==> src/rtl/act_mac_quant.sv <==
// One conv/MLP lane: multiply-accumulate NUM_MACS activation*weight products onto a bias,
// then requantize (rounding shift, optional ReLU, saturation) to one output activation.
module act_mac_quant #(
  parameter int ACT_WIDTH = 8,
  parameter int WGT_WIDTH = 8,
  parameter int ACC_WIDTH = 32,
  parameter int LEN_WIDTH = 16,
  parameter int OUT_WIDTH = 8
) (
  input  logic                 CLK,
  input  logic                 RESETN,
  input  logic                 START,
  input  logic [LEN_WIDTH-1:0] NUM_MACS,
  input  logic [ACC_WIDTH-1:0] BIAS,
  input  logic [4:0]           SHIFT,
  input  logic                 RELU_EN,
  input  logic [ACT_WIDTH-1:0] IN_ACT_DATA,
  input  logic                 IN_ACT_VALID,
  input  logic [WGT_WIDTH-1:0] WGT_DATA,
  input  logic                 WGT_VALID,
  output logic [OUT_WIDTH-1:0] OUT_DATA,
  output logic                 OUT_VALID,
  output logic [ACC_WIDTH-1:0] ACC_OUT,
  output logic                 BUSY,
  output logic                 ERR
);

  // state | meaning
  // IDLE  | waiting for START; any valid here is a protocol error
  // ACCUM | accepting aligned act/wgt beats, folding registered products into acc
  // DRAIN | folding the final registered product into acc
  // QUANT | requantizing acc and publishing OUT_DATA/ACC_OUT
  typedef enum logic [1:0] {IDLE, ACCUM, DRAIN, QUANT} state_t;

  localparam int PROD_WIDTH = ACT_WIDTH + WGT_WIDTH;
  localparam logic signed [OUT_WIDTH-1:0] OUT_MAX = {1'b0, {(OUT_WIDTH-1){1'b1}}};
  localparam logic signed [OUT_WIDTH-1:0] OUT_MIN = {1'b1, {(OUT_WIDTH-1){1'b0}}};

  state_t state_q, state_d;
  logic signed [ACC_WIDTH-1:0]  acc_q, acc_d;
  logic [LEN_WIDTH-1:0]         count_q, count_d;
  logic [LEN_WIDTH-1:0]         num_macs_q, num_macs_d;
  logic signed [PROD_WIDTH-1:0] prod_q, prod_d;
  logic                         prod_v_q, prod_v_d;
  logic [4:0]                   shift_q, shift_d;
  logic                         relu_q, relu_d;
  logic [OUT_WIDTH-1:0]         out_data_q, out_data_d;
  logic [ACC_WIDTH-1:0]         acc_out_q, acc_out_d;
  logic                         out_valid_q, out_valid_d;
  logic                         err_q, err_d;

  logic                         beat;
  logic                         last_beat;
  logic signed [PROD_WIDTH-1:0] prod_calc;
  logic signed [ACC_WIDTH:0]    rnd, r_sum, r_shr, r_relu;
  logic [OUT_WIDTH-1:0]         q_sat;

  assign beat      = IN_ACT_VALID && WGT_VALID;
  assign last_beat = beat && ((count_q + LEN_WIDTH'(1)) == num_macs_q);

  always_ff @(posedge CLK) begin
    if (!RESETN) begin
      state_q     <= IDLE;
      acc_q       <= '0;
      count_q     <= '0;
      num_macs_q  <= '0;
      prod_q      <= '0;
      prod_v_q    <= 1'b0;
      shift_q     <= '0;
      relu_q      <= 1'b0;
      out_data_q  <= '0;
      acc_out_q   <= '0;
      out_valid_q <= 1'b0;
      err_q       <= 1'b0;
    end else begin
      state_q     <= state_d;
      acc_q       <= acc_d;
      count_q     <= count_d;
      num_macs_q  <= num_macs_d;
      prod_q      <= prod_d;
      prod_v_q    <= prod_v_d;
      shift_q     <= shift_d;
      relu_q      <= relu_d;
      out_data_q  <= out_data_d;
      acc_out_q   <= acc_out_d;
      out_valid_q <= out_valid_d;
      err_q       <= err_d;
    end
  end

  always_comb begin
    state_d = state_q;
    case (state_q)
      IDLE:    if (START) state_d = (NUM_MACS == '0) ? DRAIN : ACCUM;
      ACCUM:   if (last_beat) state_d = DRAIN;
      DRAIN:   state_d = QUANT;
      QUANT:   state_d = IDLE;
      default: state_d = IDLE;
    endcase
  end

  // Rounding add is done one bit wider than acc so the round-half-up term cannot overflow.
  always_comb begin
    prod_calc = PROD_WIDTH'($signed(IN_ACT_DATA)) * PROD_WIDTH'($signed(WGT_DATA));
    rnd       = (shift_q == 5'd0) ? '0 : ((ACC_WIDTH+1)'(1) << (shift_q - 5'd1));
    r_sum     = $signed({acc_q[ACC_WIDTH-1], acc_q}) + rnd;
    r_shr     = r_sum >>> shift_q;
    r_relu    = (relu_q && (r_shr < 0)) ? '0 : r_shr;
    if (r_relu > (ACC_WIDTH+1)'(OUT_MAX))      q_sat = OUT_MAX;
    else if (r_relu < (ACC_WIDTH+1)'(OUT_MIN)) q_sat = OUT_MIN;
    else                                       q_sat = r_relu[OUT_WIDTH-1:0];
  end

  always_comb begin
    acc_d       = acc_q;
    count_d     = count_q;
    num_macs_d  = num_macs_q;
    prod_d      = prod_q;
    prod_v_d    = prod_v_q;
    shift_d     = shift_q;
    relu_d      = relu_q;
    out_data_d  = out_data_q;
    acc_out_d   = acc_out_q;
    out_valid_d = 1'b0;
    err_d       = err_q;
    case (state_q)
      IDLE: begin
        if (START) begin
          num_macs_d = NUM_MACS;
          acc_d      = BIAS;
          shift_d    = SHIFT;
          relu_d     = RELU_EN;
          count_d    = '0;
          prod_v_d   = 1'b0;
          err_d      = 1'b0;
        end
        // A stray beat in the START cycle still flags, overriding the clear.
        if (IN_ACT_VALID || WGT_VALID) err_d = 1'b1;
      end
      ACCUM: begin
        if (prod_v_q) acc_d = acc_q + ACC_WIDTH'(prod_q);
        prod_v_d = beat;
        if (beat) begin
          prod_d  = prod_calc;
          count_d = count_q + LEN_WIDTH'(1);
        end
        if (IN_ACT_VALID ^ WGT_VALID) err_d = 1'b1;
      end
      DRAIN: begin
        if (prod_v_q) acc_d = acc_q + ACC_WIDTH'(prod_q);
        prod_v_d = 1'b0;
        if (IN_ACT_VALID || WGT_VALID) err_d = 1'b1;
      end
      QUANT: begin
        out_data_d  = q_sat;
        acc_out_d   = acc_q;
        out_valid_d = 1'b1;
        if (IN_ACT_VALID || WGT_VALID) err_d = 1'b1;
      end
      default: ;
    endcase
  end

  always_comb begin
    BUSY      = (state_q != IDLE);
    OUT_DATA  = out_data_q;
    OUT_VALID = out_valid_q;
    ACC_OUT   = acc_out_q;
    ERR       = err_q;
  end

endmodule

==> config.mk <==
export PLATFORM = ihp-sg13g2
export DESIGN_NAME = act_mac_quant
export DESIGN_NICKNAME = d
export VERILOG_FILES = /design/src/rtl/act_mac_quant.sv
export SDC_FILE = /design/constraint.sdc
export NUM_CORES = 1
export LEC_CHECK = 0
export BUFFER_PORTS_ARGS = -buffer_cell sg13g2_buf_2
export CORE_MARGIN = 20
export CORE_UTILIZATION = 25
export CTS_CLUSTER_SIZE = 8
export DETAILED_ROUTE_END_ITERATION = 6
export GPL_ROUTABILITY_DRIVEN = 1
export PLACE_DENSITY_LB_ADDON = 0.3
export SYNTH_ARGS = -nofsm -noshare
export SYNTH_HDL_FRONTEND = slang
export SYNTH_SLANG_ARGS = --single-unit
==> constraint.sdc <==
create_clock -name CLK -period 3.2 [get_ports CLK]
set_input_delay 0.32 -clock CLK [delete_from_list [all_inputs] [get_ports CLK]]
set_output_delay 0.32 -clock CLK [all_outputs]
set_load 0.02 [all_outputs]
**Word level (Yosys, flattened, before mapping)**

Cells that the tools add are included.

- $lt $le $gt $ge: 3
- Div/mod/pow operators: 0
- Multipliers: 1
- Bitwise logic cells: 1
- Shift-type cells: 2
- Eq/ne operators: 11
- Reductions and logical operators: 20
- Multiplexer cells: 21
- Add/subtract/negate cells: 4

Operator list:

| cell | count |
|---|---|
| $mux W33 | 2 |
| $mux W32 | 2 |
| $pmux W32 S2 | 1 |
| $add A32 B33 Y33 | 1 |
| $gt A33 B8 Y1 const B | 1 |
| $lt A33 B1 Y1 const B | 1 |
| $lt A33 B8 Y1 const B | 1 |
| $shl A1 B5 Y33 const A | 1 |
| $sshr A33 B5 Y33 | 1 |
| $add A32 B16 Y32 | 1 |
| $mux W16 | 2 |
| $pmux W16 S2 | 1 |
| $add A16 B1 Y16 const B | 1 |
| $eq A16 B16 Y1 | 1 |
| $logic_not A16 Y1 | 1 |
| $mul A8 B8 Y16 | 1 |
| $mux W8 | 2 |
| $reduce_and A3 Y1 | 3 |
| $ne A2 B2 Y1 const B | 4 |
| $pmux W2 S4 | 1 |
| $reduce_and A2 Y1 | 4 |
| $mux W2 | 3 |
| $pmux W1 S3 | 2 |
| $reduce_bool A2 Y1 | 3 |
| 13 further kinds | 22 |

- Memory bits (read-only): 0
- Bits in latches: 0
- Bits in writable memories: 0
- Bits in registers: 131
- Input port bits: 75
- Memories kept: 0

**Logic depth before layout (Yosys ltp)**

Gate-level depths: netlist of the first run.

- Depth in word-level cells: 11
- Depth in mapped cells: 30
- Gate-level depth less buffers: 19

**Least setup slack after synthesis of the first run**

Ideal clock, no wire load.

- Kind: register -> register
- From: register shift_q[3]
- To: register out_data_q[3], in the netlist OUT_DATA[3]
- Arrival: 3167 ps
- Setup time: 120 ps
- Path slack: -87 ps
- Stages on the path, launching flop included: 28
- Clock period less this slack: 3287 ps
- Cell sequence: dfrbpq_1 buf_16 nor2_2 nand4_1 buf_4 xnor2_1 a221oi_1 o21ai_1 buf_4 a221oi_1 buf_8 a21o_2 buf_8 a221oi_1 buf_1 nor2b_1 a221oi_1 and3_1 buf_2 a21oi_1 nor4_2 nand4_1 or4_1 nor4_2 a21oi_2 buf_8 o21ai_1 nor2b_2

- Longest elaborated chain between the ends: 11

Ends and longest elaborated chain:

| element | RTL line | text |
|---|---|---|
| start: declaration | 45 | `logic [4:0] shift_q, shift_d;` |
| start signal: assignment | 82 | `shift_q <= shift_d;` |
| $sub A5 B1 Y5 | 105 | `rnd = (shift_q == 5'd0) ? '0 : ((ACC_WIDTH+1)'(1) << (shift_q - 5'd1));` |
| $shl A1 B5 Y33 | 105 |  |
| $mux W33 | 105 |  |
| $add A32 B33 Y33 | 106 | `r_sum = $signed({acc_q[ACC_WIDTH-1], acc_q}) + rnd;` |
| $sshr A33 B5 Y33 (*) | 107 | `r_shr = r_sum >>> shift_q;` |
| $lt A33 B1 Y1 | 108 | `r_relu = (relu_q && (r_shr < 0)) ? '0 : r_shr;` |
| $logic_and A1 B1 Y1 | 108 |  |
| $mux W33 (*) | 108 |  |
| $lt A33 B8 Y1 | 110 | `else if (r_relu < (ACC_WIDTH+1)'(OUT_MIN)) q_sat = OUT_MIN;` |
| $mux W8 | 110 |  |
| $mux W8 (*) | 109 | `if (r_relu > (ACC_WIDTH+1)'(OUT_MAX)) q_sat = OUT_MAX;` |
| end signal: assignment | 84 | `out_data_q <= out_data_d;` |
| end: declaration | 47 | `logic [OUT_WIDTH-1:0] out_data_q, out_data_d;` |

Every way passes the cells marked *; elsewhere a longest branch is shown, timed or not.
A chain may end at the register's enable or synchronous reset.

**Final worst setup path of the first run**

- From: register shift_q[2]
- To: register out_data_q[0], in the netlist OUT_DATA[0]

The elaborated chain is that of the path after synthesis.

==> results of run 1 <==
[worst max-delay path, stage by stage, from the launching register on]
cell      delay (ns)
dfrbpq_2        0.20
buf_8           0.09
or2_1           0.13
nor3_2          0.09
buf_2           0.10
buf_1           0.07
a221oi_1        0.10
a21o_1          0.15
a221oi_1        0.13
buf_2           0.15
a21oi_2         0.13
buf_2           0.12
nor3_2          0.13
nor3_2          0.09
xnor2_1         0.12
a221oi_1        0.20
and3_1          0.20
a21oi_2         0.09
nor4_2          0.20
nand4_1         0.16
or4_1           0.20
nor4_2          0.11
a21oi_2         0.15
o21ai_1         0.12
nor2b_2         0.11
[flip-flops by register name (all words and copies together) (netlist names), 2 cells and up]
signal / count
OUT_DATA: 8
count_q: 16
acc_q: 32
num_macs_q: 16
ACC_OUT: 32
prod_q: 16
shift_q: 5
state_q: 2
[how the worst max path moves through the flow]
stage / start / endpoint / slack [ns] / cells past startpoint
global route: shift_q[1] / OUT_DATA[0] / -0.50 / 24
global placement: shift_q[4] / OUT_DATA[4] / -0.28 / 22
finish: shift_q[2] / OUT_DATA[0] / -0.28 / 24
detailed placement: shift_q[4] / OUT_DATA[6] / -0.31 / 23
CTS: shift_q[3] / OUT_DATA[2] / -0.12 / 25
floorplan: shift_q[4] / OUT_DATA[3] / -0.04 / 29
[routing by layer]
metal   global-route usage  part of all wire  up-vias
Metal4             0.00276             0.047       18
Metal2               0.186              0.50     9124
Metal1                   -                 -    10335
Metal5            0.000839            0.0040        -
Metal3               0.136              0.45      605
[power groups by stage]
stage | Combinational [mW] | Sequential, mW | Clock [mW]
floorplan | 1.79 | 2.39 | 0
global placement | 2.56 | 2.45 | 0
detailed placement | 2.57 | 2.45 | 0
CTS | 2.61 | 2.44 | 3.08
global route | 2.97 | 2.45 | 3.17
finish | 2.67 | 2.44 | 3.04
[metrics by stage]
| stage | hold WS, ns | total power [mW] | setup TNS [ns] | worst slack (ns) | utilization |
|---|---|---|---|---|---|
| 6_report | 0.203 | 8.16 | -1.89 | -0.276 | 0.320 |
| 5_1_grt | 0.153 | 8.59 | -3.38 | -0.496 | 0.320 |
| 4_1_cts | 0.154 | 8.13 | -0.844 | -0.125 | 0.316 |
| 3_5_place_dp | 0.290 | 5.02 | -2.29 | -0.313 | 0.292 |
| 3_3_place_gp | 0.291 | 5.02 | -1.90 | -0.275 | 0.292 |
| 2_1_floorplan | 0.284 | 4.18 | -0.244 | -0.0355 | - |
[cell type report]
type	instances	area share
Inverter	78	0.0111
Timing Repair Buffer	938	0.200
Clock inverter	3	0.000427
Sequential cell	131	0.168
Clock buffer	49	0.0581
Multi-Input combinational cell	2030	0.538
Tie cell	131	0.0249
[kinds of logic (layout without fill, tap and decap cells)]
| family | Yosys count | after routing | share of synthesized area |
|---|---|---|---|
| DFF | 131 | 131 | 0.212 |
| AOI/OAI and AO/OA | 660 | 660 | 0.218 |
| other | 1 | 131 | 0.000240 |
| and+or+nand+nor | 1133 | 1133 | 0.324 |
| buffers and inverters | 406 | 1068 | 0.117 |
| xor gates and xnor gates | 182 | 182 | 0.0872 |
| muxes | 55 | 55 | 0.0416 |
[synth_stat cells]
library cell / count / area [sq um]
a21o_2: 2 / 29.0
or4_1: 13 / 189
dfrbpq_1: 131 / 6420
nor4_1: 38 / 414
buf_2: 60 / 544
mux2_1: 40 / 726
nand2b_2: 2 / 29.0
mux4_1: 13 / 495
nor2_2: 5 / 54.4
tiehi: 1 / 7.26
a22oi_1: 66 / 716
nor3_2: 10 / 163
and3_1: 15 / 191
nand3_1: 97 / 880
or3_1: 12 / 152
a221oi_1: 43 / 624
nor2b_1: 36 / 327
nand2_1: 313 / 2270
inv_1: 78 / 425
buf_4: 32 / 464
or2_1: 36 / 327
nor2_1: 266 / 1930
nand4_1: 40 / 435
buf_8: 17 / 401
nor2b_2: 8 / 102
and2_1: 54 / 490
a21o_1: 57 / 724
a21oi_2: 9 / 131
and4_1: 9 / 131
nor3_1: 100 / 907
xnor2_1: 138 / 2000
a21oi_1: 248 / 2250
o21ai_1: 235 / 2130
buf_16: 3 / 136
nor4_2: 4 / 87.1
nand2_2: 1 / 10.9
nand2b_1: 58 / 526
mux2_2: 2 / 39.9
nand3b_1: 16 / 203
xor2_1: 44 / 639
buf_1: 216 / 1570
[timing repair]
item	4_1_cts	5_1_grt
pin swaps	41	52
setup endpoints to repair	7	23
gates resized for setup	35	42
setup buffers	59	43
==> qor.csv, run 1 <==
metric,value,unit
fp.dieW,388,um
start_util,0.253,
postRouteAntennaNets,0,
holdBufCountCts,0,
endpoint_kind,flip-flop,
drv_fanout,1,
wl_metal2,46900,um
period_share,1.09,
clock_path_buffers,3,
diodes,0,
rr_startpoint,shift_q[2],
placed_area,34900,sq um
finalHoldViolations,0,
taps,0,
irDropWorstVdd,0.00899,V
hold_end,relu_q,
synth_warnings,1,
min_period,3.48,ns
syn_avg_cell_area,11.8,sq um
cp.required,3.38,ns
cts_buffers,49,
clkPwrFrac,0.373,
pwr-share-comb,0.328,
htreeDepth,5,
worst_slack,-0.276,ns
tightest_slew,0.499,ns
vias_per_cell,5.98,
power_density,213,nW/um^2
dr.pass1.iters,5,
dieArea,151000,sq um
fillers,8288,
hold_path_startpoint,RELU_EN,
synth_cell_types,41,
regArea,6420,sq um
die_y,388,um
syn_to_final_growth,26.3,%
dp_hpwl,77800,um
final_cell_mix,"684 x buf_1, 308 x nand2_1, 261 x nor2_1",
clk_pin_slew,0.02,ns
clock_sinks,131,
start_kind,flip-flop,
stdcell_count,3360,
fin_area,38300,sq um
switchingPower,2.45,mW
fmax,288,MHz
p_leak,5220,nW
io_pins,118,
r2r-end,OUT_DATA[0],
drt_iter0_drc,1161,
layout-drive-gt1-share,0.116,
synth_area,30300,sq um
antenna_found_initial,1,
grt_first_pass_wirelength,141000,um
io_buffer_count,117,
wire_per_inst,28.2,um
switching_share,0.300,
multiInputGateArea,20600,sq um
fin_nets,3434,
violations,"max-fanout violations, negative setup slack",
final.setup_skew,0.0100,ns
seq_power_share,0.299,
via_count,20082,
maxCapViolCount,0,
cts_tree,built,
hold_path_depth,3,
r2r_slack,-0.28,ns
wl_metal4,4430,um
drc,0,
status,finished with violations,
route.metal3.wl,42800,um
intPower,5.70,mW
grt_pass1_vias,20040,
slew_headroom,0.801,
clk_latency,0.30,ns
ys_seq_elements,131,
worstPathArrival,3.65,ns
rsz0062_at_grt,true,
path_class,flip-flop to flip-flop,
track_usage,0.0803,
crit_fanout,8,
wirelength,94600,um
ff2ff_path_depth,24,
finalMaxSlewViolations,0,
seq_area_frac_synth,0.212,
root_buffer,buf_16,
overflow,0,
netlist_instances,2568,
row_count,91,
grt_max_degree,17,
gp_congestion,0.526,
core,120000,sq um
layout_commonest_cell,buf_1,
finalSetupViolCount,7,
min_path_type,primary input to flip-flop,
place_inst,3215,
Power figures use the tool's default switching activity.
==> run 2, diff against run 1 <==
--- a/config.mk
+++ b/config.mk
@@ -12,6 +12,7 @@
 export DETAILED_ROUTE_END_ITERATION = 6
 export GPL_ROUTABILITY_DRIVEN = 1
 export PLACE_DENSITY_LB_ADDON = 0.3
+export SKIP_CTS_REPAIR_TIMING = 1
 export SYNTH_ARGS = -nofsm -noshare
 export SYNTH_HDL_FRONTEND = slang
 export SYNTH_SLANG_ARGS = --single-unit
==> run 2 against run 1 <==
The run still ends with max-fanout violations, negative setup slack unresolved. Core utilization fell by 0.28 points. Critical path depth fell by 1. Worst setup slack improved by 0.036 ns. Die area did not move. Sequential share of layout area rose by 0.15 points. Design area fell by 0.88%. Clock skew fell by 0.0018 ns. Via count fell by 1.2%. Combinational power barely moved. Global-route usage fell by 0.096 points. Cell count fell by 1.1%. Hold slack barely moved.
==> qor.csv, run 2 (synthesis gave the netlist of run 1 again) <==
metric,value,unit,change
fillers,8308,,+0.24%
dp_hpwl,77800,um,unchanged
fin_nets,3396,,-1.1%
clk_pin_slew,0.02,ns,about the same
core,120000,sq um,unchanged
endpoint_kind,flip-flop,,
maxCapViolCount,0,,unchanged
metal2_usage,0.182,,-0.00340
cp.required,3.38,ns,about the same
gp_congestion,0.526,,unchanged
r2r_slack,-0.24,ns,+0.04 ns
overflow,0,,unchanged
fmax,291,MHz,+1.1%
vias_per_cell,5.97,,about the same
status,finished with violations,,
postRouteAntennaNets,0,,unchanged
place_inst,3215,,unchanged
intPower,5.69,mW,-0.20%
final_cell_mix,"654 x buf_1, 307 x nand2_1, 262 x nor2_1",,
grt_busiest_layer,Metal2,,
violations,"max-fanout violations, negative setup slack",,
cts_buffers,49,,unchanged
clock_sinks,131,,unchanged
row_count,91,,unchanged
grt_max_degree,17,,unchanged
wirelength,93500,um,-1.1%
grt_util_metal4,0.00254,,-0.000223
clk_latency,0.30,ns,about the same
rsz0062_at_grt,true,,
setup_tns,-1.62,ns,+0.269 ns
clock_path_buffers,3,,unchanged
ff2ff_path_depth,23,,-4.2%
final.setup_skew,0.00823,ns,-0.00179 ns
pre_cts_slack,-0.313,ns,unchanged
clkPwrFrac,0.374,,about the same
track_usage,0.0794,,-0.000960
grt_first_pass_wirelength,139000,um,-1.3%
min_path_type,primary input to flip-flop,,
root_buffer,buf_16,,
min_period,3.44,ns,-0.0362 ns
grtUsagemetal3,0.136,,+0.000157
tightest_slew,0.525,ns,+0.0256 ns
power_density,214,nW/um^2,+0.56%
fp.dieW,388,um,unchanged
drt_iter0_drc,1050,,-9.6%
irDropWorstVdd,0.00907,V,+0.88%
worstPathArrival,3.62,ns,-0.03 ns
taps,0,,unchanged
layout-drive-gt1-share,0.113,,-0.00259
slew_headroom,0.791,,-0.0102
p_total,8.13,mW,-0.32%
die_y,388,um,unchanged
dr.pass1.iters,5,,unchanged
path_class,flip-flop to flip-flop,,
endpoint,OUT_DATA[6],,
syn_to_final_growth,25.2,%,
setup.worst_path.start,shift_q[0],,
start_kind,flip-flop,,
rr_startpoint,shift_q[0],,
htreeDepth,5,,unchanged
dieArea,151000,sq um,unchanged
period_share,1.07,,-0.0113
start_util,0.253,,unchanged
stdcell_count,3322,,-1.1%
worst_slack,-0.240,ns,+0.0362 ns
pwr-share-comb,0.326,,-0.002
seq_power_share,0.300,,about the same
drv_fanout,1,,unchanged
hold_ws,0.204,ns,+0.000257 ns
finalHoldViolations,0,,unchanged
via_count,19839,,-1.2%
cts_tree,built,,
antenna_found_initial,1,,unchanged
io_pins,118,,unchanged
crit_fanout,7,,-1
r2r-end,OUT_DATA[6],,
finalMaxSlewViolations,0,,unchanged
finalSetupViolCount,7,,unchanged
p_leak,5230,nW,+0.31%
drc,0,,unchanged
layout_commonest_cell,buf_1,,
wire_per_inst,28.2,um,about the same
switching_share,0.299,,-0.000796
io_buffer_count,117,,unchanged
switchingPower,2.43,mW,-0.58%
diodes,0,,unchanged
grt_pass1_vias,19763,,-1.4%
-- run 2: cell count changes in the layout (fill, tap and decap cells not counted), sizes merged --
cell / before / now
buf: 987 / 949
-- run 2: worst min path at each step --
| stage | startpoint | to | slack (ns) | cells after the start |
|---|---|---|---|---|
| finish | RELU_EN | relu_q | 0.20 | 3 |
| global route | NUM_MACS[12] | num_macs_q[12] | 0.16 | 3 |
| CTS | NUM_MACS[13] | num_macs_q[13] | 0.15 | 3 |
| detailed placement | ACC_OUT[15] | ACC_OUT[15] | 0.29 | 2 |
| global placement | ACC_OUT[25] | ACC_OUT[25] | 0.29 | 2 |
| floorplan | prod_q[3] | prod_q[3] | 0.28 | 2 |
-- run 2: per-stage QoR --
stage           util  area (sq um)
5_1_grt        0.317         37900
2_1_floorplan      -         31200
6_report       0.317         37900
3_5_place_dp   0.292         34900
4_1_cts        0.311         37200
3_3_place_gp   0.292         34900
-- run 2: power groups by stage --
stage	Sequential [mW]	Combinational, mW	Clock, mW
floorplan	2.39	1.79	0
global placement	2.45	2.56	0
detailed placement	2.45	2.57	0
CTS	2.44	2.58	3.08
global route	2.45	2.94	3.17
finish	2.44	2.65	3.04
-- run 2: layout make-up --
class	instances	area, sq um	area share
clock inverter	3	16.3	0.000431
multi-input combinational	2030	20500	0.542
inverter	78	425	0.0112
clock buffer	49	2220	0.0586
sequential	131	6420	0.169
timing repair buffer	900	7340	0.194
tie	131	951	0.0251
-- run 2: worst max-delay path: stages, from the launching register on --
cell and delay, ns:
dfrbpq_2 0.22, buf_8 0.09, or2_1 0.12, nor3_2 0.13, o21ai_1 0.11, buf_1 0.08, a221oi_1 0.17, o21ai_1 0.15
a221oi_1 0.17, buf_2 0.12, buf_4 0.11, a21oi_1 0.06, buf_4 0.10, nand3_1 0.04, nand4_1 0.15, mux4_1 0.26
mux2_2 0.16, a221oi_1 0.21, nand4_1 0.14, or4_1 0.20, nor4_2 0.12, a21oi_2 0.15, o21ai_1 0.12, nor2b_2 0.12
-- run 2: per-layer routing --
layer   vias up  wire length [um]
Metal3      553             43000
Metal1    10253                 -
Metal5        -                90
Metal4       12              4210
Metal2     9021             46200
==> run 3, diff against run 2 <==
==> constraint.sdc (replaced) <==
create_clock -name CLK -period 4.36 [get_ports CLK]
set_input_delay 0.436 -clock CLK [delete_from_list [all_inputs] [get_ports CLK]]
set_output_delay 0.436 -clock CLK [all_outputs]
set_load 0.02 [all_outputs]
==> run 3 against run 2 <==
Global-route usage down 0.52 points. Critical path depth down 1. Maximum frequency is 15% lower. Non-clock buffer count is 519 lower. Total power fell by 30%. Via count decreased by 8.6%. Routed wire length decreased by 6.7%. First-iteration DRC count up 2.2%. Hold slack better by 0.091 ns. The run ends with max-fanout violations unresolved.
==> qor.csv, run 3 (synthesis gave the netlist of run 1 again) <==
metric,value,unit,change
htreeDepth,5,,unchanged
irDropWorstVdd,0.00610,V,-33%
io_pins,118,,unchanged
grt_util_metal4,0.00156,,-0.000976
slew_headroom,0.818,,+0.0274
fin_area,33400,sq um,-12%
min_path_type,flip-flop to flip-flop,,
violations,max-fanout violations,,
endpoint_kind,flip-flop,,
fp.dieW,388,um,unchanged
final.setup_skew,0.00789,ns,-0.000339 ns
maxCapViolCount,0,,unchanged
path_class,flip-flop to flip-flop,,
hold_ws,0.294,ns,+0.0906 ns
io_buffer_count,117,,unchanged
cts_buffers,49,,unchanged
period_share,0.930,,-0.145
finalSetupViolCount,0,,-7
grt_max_degree,17,,unchanged
drv_fanout,1,,unchanged
root_buffer,buf_16,,
syn_to_final_growth,10.2,%,
fin_util,0.279,,-0.0380
drc,0,,unchanged
multiInputGateArea,20300,sq um,-1.0%
wire_per_inst,31.1,um,+11%
pre_cts_slack,0.341,ns,+0.655 ns
worstPathArrival,4.23,ns,+0.61 ns
cp.required,4.53,ns,+1.15 ns
taps,0,,unchanged
dp_hpwl,72700,um,-6.7%
dr.pass1.iters,5,,unchanged
fin_nets,2877,,-15%
diodes,0,,unchanged
layout-drive-gt1-share,0.0796,,-0.0339
row_count,91,,unchanged
clk_latency,0.30,ns,about the same
fillers,8417,,+1.3%
layout_commonest_cell,nand2_1,,
clock_sinks,131,,unchanged
vias_per_cell,6.47,,+8.3%
finalMaxSlewViolations,0,,unchanged
track_usage,0.0741,,-0.00524
crit_fanout,7,,unchanged
grt_busiest_layer,Metal2,,
worst_slack,0.307,ns,+0.547 ns
drt_iter0_drc,1073,,+2.2%
power_density,170,nW/um^2,-21%
wirelength,87300,um,-6.7%
start_util,0.253,,unchanged
grtUsagemetal3,0.127,,-0.00986
final_cell_mix,"313 x nand2_1, 266 x nor2_1, 251 x buf_1",,
metal2_usage,0.172,,-0.0100
grt_first_pass_wirelength,130000,um,-6.8%
p_leak,5490,nW,+4.9%
overflow,0,,unchanged
tightest_slew,0.456,ns,-0.0686 ns
placed_area,31100,sq um,-11%
die_y,388,um,unchanged
setup_tns,0,ns,+1.62 ns
clock_path_buffers,3,,unchanged
regArea,6420,sq um,-0.11%
status,finished with violations,,
min_period,4.05,ns,+0.613 ns
postRouteAntennaNets,0,,unchanged
grt_pass1_vias,18066,,-8.6%
fmax,247,MHz,-15%
start_kind,flip-flop,,
dieArea,151000,sq um,unchanged
gp_congestion,0.507,,-3.7%
antenna_found_initial,0,,-1
clk_pin_slew,0.02,ns,about the same
core,120000,sq um,unchanged
cts_tree,built,,
finalHoldViolations,0,,unchanged
rsz0062_at_grt,false,,
via_count,18130,,-8.6%
## run 3: changes by cell type in the layout (fill, tap and decap cells not counted), sizes merged
cell	before	now
buf	949	430
## run 3: cell type report
type                            count  area share
Multi-Input combinational cell   2030       0.609
Clock inverter                      3    0.000489
Sequential cell                   131       0.192
Timing Repair Buffer              381      0.0901
Inverter                           78      0.0127
Tie cell                          131      0.0285
Clock buffer                       49      0.0666
## run 3: worst paths after layout
| check | startpoint | to | slack [ns] | cells past startpoint |
|---|---|---|---|---|
| worst max register to register | shift_q[0] | OUT_DATA[4] | 0.31 | 22 |
| worst max-delay path | shift_q[0] | OUT_DATA[4] | 0.31 | 22 |
| worst min register to register | ACC_OUT[21] | ACC_OUT[21] | 0.29 | 2 |
| worst min-delay path | ACC_OUT[21] | ACC_OUT[21] | 0.29 | 2 |
## run 3: stage by stage
stage | cells | power, mW
after global routing | 2803 | 5.96
final | 2803 | 5.67
after CTS | 2794 | 5.68
after global placement | 2742 | 3.45
after floorplan | 2698 | 3.07
after detailed placement | 2742 | 3.44
## run 3: metal layers
metal   wire, um  part of all wire
Metal3     40600              0.46
Metal4      3460             0.040
Metal5        80           0.00092
Metal2     43200              0.49
## run 3: where the power goes
part | internal, mW | switching [mW] | total (mW)
logic | 0.619 | 1.03 | 1.65
registers | 1.73 | 0.0715 | 1.80
clock network | 1.63 | 0.590 | 2.22
total | 3.97 | 1.69 | 5.67
## run 3: worst max-delay path, cell delays in order (launching register included)
cell and delay, ns:
dfrbpq_1 0.23, buf_1 0.15, buf_1 0.18, nor3_2 0.29, a21oi_1 0.15, o21ai_1 0.13, a21oi_1 0.09, o21ai_1 0.09
a221oi_1 0.14, buf_2 0.13, a21o_2 0.18, buf_1 0.12, a221oi_1 0.28, nand2b_2 0.16, mux4_1 0.27, mux2_2 0.20
a221oi_1 0.23, nand4_1 0.15, or4_1 0.22, nor4_2 0.14, a21oi_2 0.15, o21ai_1 0.13, nor2b_2 0.12
